File: src/rtl/fir_pkg.sv
// Shared constants and FSM state type for the FIR sample sequencer.
package fir_pkg;

    localparam int DEF_NR_OF_TAPS      = 10;
    localparam int DEF_SAMPLE_WIDTH    = 8;
    localparam int DEF_OUT_WIDTH       = 8;
    localparam int DEF_FIFO_DEPTH      = 4;
    localparam int DEF_TIMEOUT_CYCLES  = 64;

    typedef enum logic [1:0] {
        ST_INIT     = 2'd0,
        ST_IDLE     = 2'd1,
        ST_ISSUE    = 2'd2,
        ST_WAIT_DAV = 2'd3
    } fir_state_e;

endpackage

File: src/rtl/fir_result_fifo.sv
// Result buffer between the FIR and the downstream consumer; head entry is
// exposed combinationally, pushes become visible on the following cycle.
module fir_result_fifo
    import fir_pkg::*;
#(
    parameter int OutWidth  = DEF_OUT_WIDTH,
    parameter int FifoDepth = DEF_FIFO_DEPTH
) (
    input  logic                           clk,
    input  logic                           reset,
    input  logic                           push,
    input  logic                           pop,
    input  logic [OutWidth-1:0]            din,
    output logic [OutWidth-1:0]            dout,
    output logic [$clog2(FifoDepth):0]     count,
    output logic                           empty,
    output logic                           full
);

    localparam int AW = $clog2(FifoDepth);
    localparam int CW = AW + 1;
    localparam logic [AW-1:0] PTR_ONE = AW'(1);
    localparam logic [CW-1:0] CNT_ONE = CW'(1);
    localparam logic [CW-1:0] DEPTH_C = CW'(FifoDepth);

    logic [OutWidth-1:0] mem_q [FifoDepth];
    logic [AW-1:0]       wr_ptr_q, rd_ptr_q;
    logic [CW-1:0]       count_q, count_d;
    logic                do_push, do_pop;

    assign empty   = (count_q == '0);
    assign full    = (count_q == DEPTH_C);
    assign count   = count_q;
    assign dout    = empty ? '0 : mem_q[rd_ptr_q];
    assign do_pop  = pop && !empty;
    // At full a push is only taken when the same edge frees the head slot.
    assign do_push = push && (!full || do_pop);

    always_comb begin
        count_d = count_q;
        if (do_push && !do_pop) begin
            count_d = count_q + CNT_ONE;
        end else if (!do_push && do_pop) begin
            count_d = count_q - CNT_ONE;
        end
    end

    always_ff @(posedge clk) begin
        if (reset) begin
            wr_ptr_q <= '0;
            rd_ptr_q <= '0;
            count_q  <= '0;
        end else begin
            count_q <= count_d;
            if (do_push) begin
                wr_ptr_q <= wr_ptr_q + PTR_ONE;
            end
            if (do_pop) begin
                rd_ptr_q <= rd_ptr_q + PTR_ONE;
            end
        end
    end

    always_ff @(posedge clk) begin
        if (do_push) begin
            mem_q[wr_ptr_q] <= din;
        end
    end

endmodule

File: src/rtl/fir_sequencer.sv
// Feeds samples one at a time into an attached FIR, waits for its result,
// and buffers results for a valid/ready consumer.
module fir_sequencer
    import fir_pkg::*;
#(
    parameter int NrOfTaps      = DEF_NR_OF_TAPS,
    parameter int SampleWidth   = DEF_SAMPLE_WIDTH,
    parameter int OutWidth      = DEF_OUT_WIDTH,
    parameter int FifoDepth     = DEF_FIFO_DEPTH,
    parameter int TimeoutCycles = DEF_TIMEOUT_CYCLES
) (
    input  logic                   clk,
    input  logic                   reset,
    input  logic                   in_valid,
    output logic                   in_ready,
    input  logic [SampleWidth-1:0] in_sample,
    output logic                   fir_sampleClk,
    output logic [SampleWidth-1:0] fir_sample,
    input  logic                   fir_dav,
    input  logic [OutWidth-1:0]    fir_sum,
    output logic                   out_valid,
    input  logic                   out_ready,
    output logic [OutWidth-1:0]    out_sum,
    output logic                   busy,
    output logic                   timeout_err,
    output logic                   spurious_err,
    input  logic                   clr_err,
    output logic [1:0]             dbg_state
);

    // Handshakes: a transfer happens on any rising edge where valid and ready
    // are both 1; ready never depends on valid, and a data word is only
    // sampled on a transfer edge.

    localparam int IW  = $clog2(NrOfTaps + 1);
    localparam int TW  = $clog2(TimeoutCycles + 1);
    localparam int CW  = $clog2(FifoDepth) + 1;
    localparam int CW1 = CW + 1;
    localparam logic [IW-1:0]  INIT_LAST = IW'(NrOfTaps);
    localparam logic [IW-1:0]  INIT_ONE  = IW'(1);
    localparam logic [TW-1:0]  TMO_LOAD  = TW'(TimeoutCycles);
    localparam logic [TW-1:0]  TMO_ONE   = TW'(1);
    localparam logic [CW1-1:0] DEPTH_W   = CW1'(FifoDepth);

    fir_state_e             state_q, state_d;
    logic [IW-1:0]          init_cnt_q, init_cnt_d;
    logic [TW-1:0]          tmo_q, tmo_d;
    logic [SampleWidth-1:0] sample_q, sample_d;
    logic                   tmo_err_q, tmo_err_d;
    logic                   spur_err_q, spur_err_d;
    logic                   set_tmo, set_spur;
    logic                   push, pop, fifo_empty, fifo_full, outstanding;
    logic [CW-1:0]          fifo_count;
    logic [CW1-1:0]         slots_used;

    // A sample in flight holds a FIFO slot so its result can always be stored.
    assign outstanding = (state_q == ST_ISSUE) || (state_q == ST_WAIT_DAV);
    assign slots_used  = {1'b0, fifo_count} + {{CW{1'b0}}, outstanding};
    assign in_ready    = (state_q == ST_IDLE) && !fifo_full && (slots_used < DEPTH_W);
    assign push        = (state_q == ST_WAIT_DAV) && fir_dav;
    assign pop         = out_valid && out_ready;

    always_comb begin
        state_d    = state_q;
        init_cnt_d = init_cnt_q;
        tmo_d      = tmo_q;
        sample_d   = sample_q;
        set_tmo    = 1'b0;
        set_spur   = 1'b0;
        case (state_q)
            ST_INIT: begin
                set_spur = fir_dav;
                if (init_cnt_q == INIT_LAST) begin
                    state_d = ST_IDLE;
                end else begin
                    init_cnt_d = init_cnt_q + INIT_ONE;
                end
            end
            ST_IDLE: begin
                set_spur = fir_dav;
                if (in_valid && in_ready) begin
                    sample_d = in_sample;
                    state_d  = ST_ISSUE;
                end
            end
            ST_ISSUE: begin
                set_spur = fir_dav;
                tmo_d    = TMO_LOAD;
                state_d  = ST_WAIT_DAV;
            end
            ST_WAIT_DAV: begin
                tmo_d = tmo_q - TMO_ONE;
                if (fir_dav) begin
                    state_d = ST_IDLE;
                end else if (tmo_q <= TMO_ONE) begin
                    set_tmo = 1'b1;
                    state_d = ST_IDLE;
                end
            end
            default: state_d = ST_INIT;
        endcase
        tmo_err_d  = (tmo_err_q && !clr_err) || set_tmo;
        spur_err_d = (spur_err_q && !clr_err) || set_spur;
    end

    always_ff @(posedge clk) begin
        if (reset) begin
            state_q    <= ST_INIT;
            init_cnt_q <= '0;
            tmo_q      <= '0;
            sample_q   <= '0;
            tmo_err_q  <= 1'b0;
            spur_err_q <= 1'b0;
        end else begin
            state_q    <= state_d;
            init_cnt_q <= init_cnt_d;
            tmo_q      <= tmo_d;
            sample_q   <= sample_d;
            tmo_err_q  <= tmo_err_d;
            spur_err_q <= spur_err_d;
        end
    end

    fir_result_fifo #(
        .OutWidth  (OutWidth),
        .FifoDepth (FifoDepth)
    ) u_fifo (
        .clk   (clk),
        .reset (reset),
        .push  (push),
        .pop   (pop),
        .din   (fir_sum),
        .dout  (out_sum),
        .count (fifo_count),
        .empty (fifo_empty),
        .full  (fifo_full)
    );

    assign out_valid     = !fifo_empty;
    assign fir_sampleClk = (state_q == ST_ISSUE);
    assign fir_sample    = sample_q;
    assign busy          = (state_q != ST_IDLE);
    assign timeout_err   = tmo_err_q;
    assign spurious_err  = spur_err_q;
    assign dbg_state     = state_q;

endmodule

File: config.mk
export PLATFORM = asap7
export DESIGN_NAME = fir_sequencer
export DESIGN_NICKNAME = d
export VERILOG_FILES = /design/src/rtl/fir_pkg.sv /design/src/rtl/fir_result_fifo.sv /design/src/rtl/fir_sequencer.sv
export SDC_FILE = /design/constraint.sdc
export NUM_CORES = 1
export LEC_CHECK = 0
export BUFFER_PORTS_ARGS = -buffer_cell BUFx3_ASAP7_75t_R
export CORE_UTILIZATION = 49
export CORNER = BC
export CTS_BUF_LIST = BUFx2_ASAP7_75t_R BUFx4_ASAP7_75t_R BUFx8_ASAP7_75t_R
export CTS_CLUSTER_DIAMETER = 50
export DETAILED_ROUTE_END_ITERATION = 10
export PLACE_DENSITY = 0.79
export SYNTH_ARGS = -nofsm -noshare
export SYNTH_HDL_FRONTEND = slang
export SYNTH_SLANG_ARGS = --single-unit
File: constraint.sdc
# times in ps, capacitances in fF
create_clock -name clk -period 221 [get_ports clk]
set_input_delay 33.15 -clock clk [delete_from_list [all_inputs] [get_ports clk]]
set_output_delay 33.15 -clock clk [all_outputs]
set_load 2 [all_outputs]
==> impl_metrics.csv, run 1 <==
group,metric,value,unit
run_status,status,"complete, no violations",
power,power,1220,uW
route,viasPerCell,6.04,
timing,maxSlewHeadroom,0.682,
synth,yosysMostFrequentCell,"DFFHQNx1",
timing,finClkSkew,4.26,ps
synth,syn_area,42.8,um^2
layout,diodes,0,
place,portBuffers,45,
synth,postSynthNetCount,345,
route,wire_per_inst,1.45,um
power,switching_power,380,uW
setup_path,r2r_cells,8,
die,die_h,11.3,um
clocking,clock-sinks,64,
clocking,cts_tree,"built",
route,antenna_left,0,
die,start_util,0.502,
timing,worst_slew_pin_slew,102,ps
clocking,cts_buffers,9,
synth,synth.avg_cell_area,0.133,um^2
route,routed_wl,651,um
route,vias,2718,
power,leakage,0.0337,uW
synth,synth-seq-cells,64,
die,row_count,34,
synth,syn_inst,322,
die,core_area,85.3,um^2
synth,synthFlopType,"DFFHQNx1",
setup_path,crit_path_end_kind,"output port",
grt,grt_pass1_vias,2519,
synth,yosysTopAreaCell,"DFFHQNx1",
setup_path,critPathKind,"reg -> out",
route,drt_iter0_markers,61,
setup_path,cp_max_fo,32,
timing,drv_slew,0,
grt,track_usage,0.0657,
setup_path,startpoint_type,"flop",
layout,fillCellCount,433,
timing,setup_viol,0,
power,p_int,842,uW
setup_path,arrival,181,ps
synth,synth_top_area_share,0.436,
power,p_seq_frac,0.409,
layout,register_area,18.7,um^2
place,dpl_cell_area,46.9,um^2
place,routabilityCongestion,0.525,
power,power_density,24900,mW/mm^2
timing,clock.fmax,4.67,GHz
layout,area_delta_synth_final,14.5,%
power,clkPwrFrac,0.211,
layout,nets,400,
min_path,min_path_type,"in -> reg",
power,swShare,0.311,
die,ioPinCount,46,
layout,multiInputGateArea,19.8,um^2
route,post-route-drc-count,0,
synth,synth-async-reset-ratio,0,
flow_run,cap_violations,0,
synth,synth_area_leaders,"DFFHQNx1 (44%), OA211x2 (7.4%), AO21x1 (7.0%)",
clocking,clk_pin_slew,24,ps
synth,ys.warnings.count,1,
synth,yosysSeqAreaShare,0.436,
layout,layout-drive-gt1-share,0.408,
die,floorplan.die_area,129,um^2
die,die_w,11.3,um
place,place_hpwl,449,um
timing,rsz0062_at_grt,"true",
synth,ys_top_cells_by_count,"DFFHQNx1 (64), INVx1 (38), AO21x1 (34), NOR2x1 (34), OA211x2 (27)",
timing,final-hold-violation-count,0,
synth,ys_types,28,
clocking,clock_latency,46,ps
clocking,htreeDepth,3,
clocking,ctsRootBufferMaster,"BUFx2",
route,first_pass_iters,3,
clocking,cts_setup_buffers,0,
timing,finalCritPeriodShare,0.969,
clocking,clock_path_buffers,2,
min_path,whs_path_depth,2,
timing,min_period,214,ps
power,pwr-share-comb,0.380,
power,peakVddDrop,6.03,mV
layout,final_area,49.0,um^2
grt,grt-ovfl-total,0,
grt,grt_pass1_wl,1070,um
grt,grt_start_max_net_pins,33,
setup_path,required,188,ps
==> flip-flops by register name (all words and copies together), names as in the netlist, named ones only <==
| name | count |
|---|---|
| u_fifo.rd_ptr_q | 2 |
| u_fifo.mem_q | 32 |
| tmo_q | 7 |
| fir_sample | 8 |
| init_cnt_q | 4 |
| timeout_err | 1 |
| spurious_err | 1 |
| u_fifo.wr_ptr_q | 2 |
| dbg_state | 2 |
| u_fifo.count | 3 |
==> stage by stage <==
step	hold WS [ps]	instances	util	setup WS [ps]	setup TNS, ps
2_1_floorplan	27.9	322	-	14.8	0
3_3_place_gp	42.9	425	0.550	25.5	0
3_5_place_dp	43.0	425	0.550	23.3	0
4_1_cts	0.138	448	0.571	1.17	0
5_1_grt	1.10	450	0.574	-0.500	-1.27
6_report	4.20	450	0.574	6.82	0
==> per-layer routing <==
| metal | vias up | global-route usage | wire [um] |
|---|---|---|---|
| M7 | - | 0 | 0 |
| M6 | 0 | 0 | 0 |
| M5 | 0 | 0.0280 | 20 |
| M4 | 23 | 0.0328 | 64 |
| M3 | 108 | 0.123 | 297 |
| M2 | 1422 | 0.140 | 268 |
| M1 | 1165 | - | - |
==> repair_timing <==
| action | in CTS | in global routing |
|---|---|---|
| hold buffers | 7 | 2 |
| gates cloned | 0 | 0 |
| endpoints found under the hold margin | 19 | 8 |
| endpoints found under the setup margin | 8 | 9 |
| gates resized for setup | 3 | 3 |
==> logic make-up after synthesis <==
logic type               count (synthesis)  synth area share
buffers and inverters                   58             0.101
AO/OA/AOI/OAI                           89             0.214
adder cells (fa/ha/maj)                  1           0.00477
XOR/XNOR                                 8            0.0300
flip-flops                              64             0.436
AND/OR/NAND/NOR                        102             0.214
==> power groups by stage <==
stage                     logic, uW  registers (uW)  clock network, uW
after CTS                       466             499                261
final                           464             499                258
after global placement          460             517                  0
after floorplan                 310             522                  0
after global routing            481             500                277
after detailed placement        462             517                  0
==> worst max-delay path, cell delays in order, from the launching register on <==
cell	delay, ps
DFFHQNx1	42
BUFx10	25
NAND2x1	8
OA211x2	26
OA21x2	17
BUFx3	13
==> final timing paths <==
check	start	endpoint	slack [ps]
min	in_sample[3]	fir_sample[3]	4
min reg2reg	u_fifo.rd_ptr_q[0]	flop	46
max	flop	out_sum[5]	7
max reg2reg	u_fifo.count[0]	u_fifo.count[2]	22
==> layout make-up <==
cell class,instances,share of cell area
Timing Repair Buffer,63,0.112
Multi-Input combinational cell,200,0.405
Sequential cell,64,0.381
Inverter,39,0.0351
Clock inverter,5,0.00774
Clock buffer,11,0.0185
Tap cell,68,0.0405
==> cell usage in the layout (no fill, tap or decap), types with 2 or more instances in the layout <==
cell type | netlist | final
BUFx2 | 8 | 19
OA21x2 | 14 | 14
XNOR2x2 | 7 | 7
AND2x2 | 13 | 13
AND4x1 | 3 | 3
AO21x1 | 34 | 34
INVx1 | 38 | 38
AOI21x1 | 3 | 3
NAND2x1 | 26 | 26
INVx2 | 1 | 3
AO21x2 | 7 | 7
NOR2x1 | 34 | 34
BUFx3 | 1 | 53
DFFHQNx1 | 64 | 64
NOR2x2 | 2 | 2
OR2x2 | 4 | 4
OA211x2 | 27 | 27
OR3x1 | 4 | 4
AND3x1 | 15 | 14
Power figures use the tool's default switching activity.
==> run 2: changes to the inputs <==
--- a/config.mk
+++ b/config.mk
@@ -10,8 +10,11 @@
 export CORNER = BC
 export CTS_BUF_LIST = BUFx2_ASAP7_75t_R BUFx4_ASAP7_75t_R BUFx8_ASAP7_75t_R
 export CTS_CLUSTER_DIAMETER = 50
+export CTS_CLUSTER_SIZE = 40
 export DETAILED_ROUTE_END_ITERATION = 10
+export HOLD_SLACK_MARGIN = 15.0
 export PLACE_DENSITY = 0.79
+export SKIP_CTS_REPAIR_TIMING = 1
 export SYNTH_ARGS = -nofsm -noshare
 export SYNTH_HDL_FRONTEND = slang
 export SYNTH_SLANG_ARGS = --single-unit
==> impl_metrics.csv, run 2 (synthesis results as in run 1) <==
group,metric,value,unit
run_status,status,"complete, no violations",
timing,drv_slew,0,
route,wire_per_inst,1.43,um
route,vias,2831,
setup_path,required,188,ps
min_path,min_to,"u_fifo.rd_ptr_q[0]",
clocking,ctsRootBufferMaster,"BUFx2",
clocking,clk_pin_slew,25,ps
layout,area_delta_synth_final,19.4,%
timing,hold_ws,21.2,ps
route,antenna_left,0,
timing,min_period,215,ps
timing,rsz0062_at_grt,"true",
timing,finalCritPeriodShare,0.973,
route,post-route-drc-count,0,
layout,layout-drive-gt1-share,0.450,
clocking,htreeDepth,3,
die,core_area,85.3,um^2
timing,finClkSkew,4.18,ps
grt,grt_pass1_wl,1070,um
timing,final-hold-violation-count,0,
power,peakVddDrop,6.06,mV
place,dp_slack,23.3,ps
timing,setup_ws,6.04,ps
die,die_h,11.3,um
die,ioPinCount,46,
route,m2Wirelength,281,um
route,viasPerCell,5.91,
die,start_util,0.502,
place,dp.cells,425,
place,place_hpwl,449,um
place,routabilityCongestion,0.525,
flow_run,cap_violations,0,
grt,grt_start_max_net_pins,33,
layout,largest_reg_flops,32,
layout,layout_commonest_cell,"DFFHQNx1",
place,portBuffers,45,
timing,clock.fmax,4.65,GHz
layout,final_area,51.1,um^2
layout,regMostFlops,"u_fifo.mem_q",
grt,grt_pass1_vias,2493,
power,power_density,24200,mW/mm^2
power,leakage,0.0350,uW
setup_path,cp_max_fo,32,
setup_path,startpoint_type,"flop",
route,routed_wl,685,um
layout,finalNonFillerCells,479,
timing,worst_slew_pin_slew,105,ps
min_path,min_path_type,"in -> reg",
setup_path,r2r_cells,9,
timing,setup_viol,0,
grt,track_usage,0.0656,
clocking,cts_buffers,9,
setup_path,critPathKind,"reg -> out",
clocking,clock_latency,46,ps
grt,grt-ovfl-total,0,
route,top_layer,"M5",
die,die_w,11.3,um
timing,setup_tns,0,ps
layout,nets,429,
timing,maxSlewHeadroom,0.671,
setup_path,r2r_start,"u_fifo.count[0]",
route,wl_m3,321,um
route,first_pass_iters,3,
setup_path,rrSetupSlack,8,ps
layout,diodes,0,
min_path,whs_path_depth,4,
die,floorplan.die_area,129,um^2
clocking,cts_tree,"built",
clocking,clock_path_buffers,2,
clocking,clock-sinks,64,
layout,mostFrequentLayoutCells,"DFFHQNx1 (64), BUFx3 (53), BUFx2 (48)",
setup_path,crit_path_end_kind,"output port",
setup_path,reg2reg_to,"u_fifo.count[2]",
min_path,min_from,"out_ready",
setup_path,arrival,182,ps
die,row_count,34,
place,dpl_cell_area,46.9,um^2
route,drt_iter0_markers,74,
route,wl_m4,61,um
## run 2: cell count changes in the layout (fill, tap and decap cells not counted), sizes merged
cell  before  now
BUF       74  103
## run 2: area by class of cell
type,count,area [um^2]
Clock buffer,11,0.904
Clock inverter,5,0.379
Fill cell,428,34.2
Inverter,39,1.72
Multi-Input combinational cell,200,19.8
Sequential cell,64,18.7
Tap cell,68,1.98
Timing Repair Buffer,92,7.61
## run 2: power breakdown
part,switching (uW),internal (uW),leakage [uW]
logic,195,283,0.0249
clock network,167,91.9,0.000848
registers,22.0,477,0.00924
## run 2: routing by layer
| metal | up-vias | track usage |
|---|---|---|
| M5 | 0 | 0.0290 |
| M2 | 1473 | 0.141 |
| M7 | - | 0 |
| M4 | 23 | 0.0321 |
| M6 | 0 | 0 |
| M3 | 112 | 0.122 |
| M1 | 1223 | - |
## run 2: worst max path at each step
stage,from,endpoint,slack (ps),cells after the start
final,flop,out_sum[5],6,5
after global routing,flop,out_sum[5],-0.3,5
after CTS,flop,out_sum[5],-7,5
after detailed placement,dbg_state[0],u_fifo.count[2],23,7
after global placement,dbg_state[0],u_fifo.count[2],26,7
after floorplan,u_fifo.count[0],u_fifo.count[2],15,8
## run 2: critical path, cell delays in order, from the launching register on
cell and delay, ps:
DFFHQNx1 42, BUFx10 25, NAND2x1 8, OA211x2 26, OA21x2 17, BUFx3 13
## run 2: metrics by stage
stage / util / total power [uW]
2_1_floorplan: - / 832
3_3_place_gp: 0.550 / 977
3_5_place_dp: 0.550 / 979
4_1_cts: 0.565 / 1220
5_1_grt: 0.599 / 1270
6_report: 0.599 / 1240
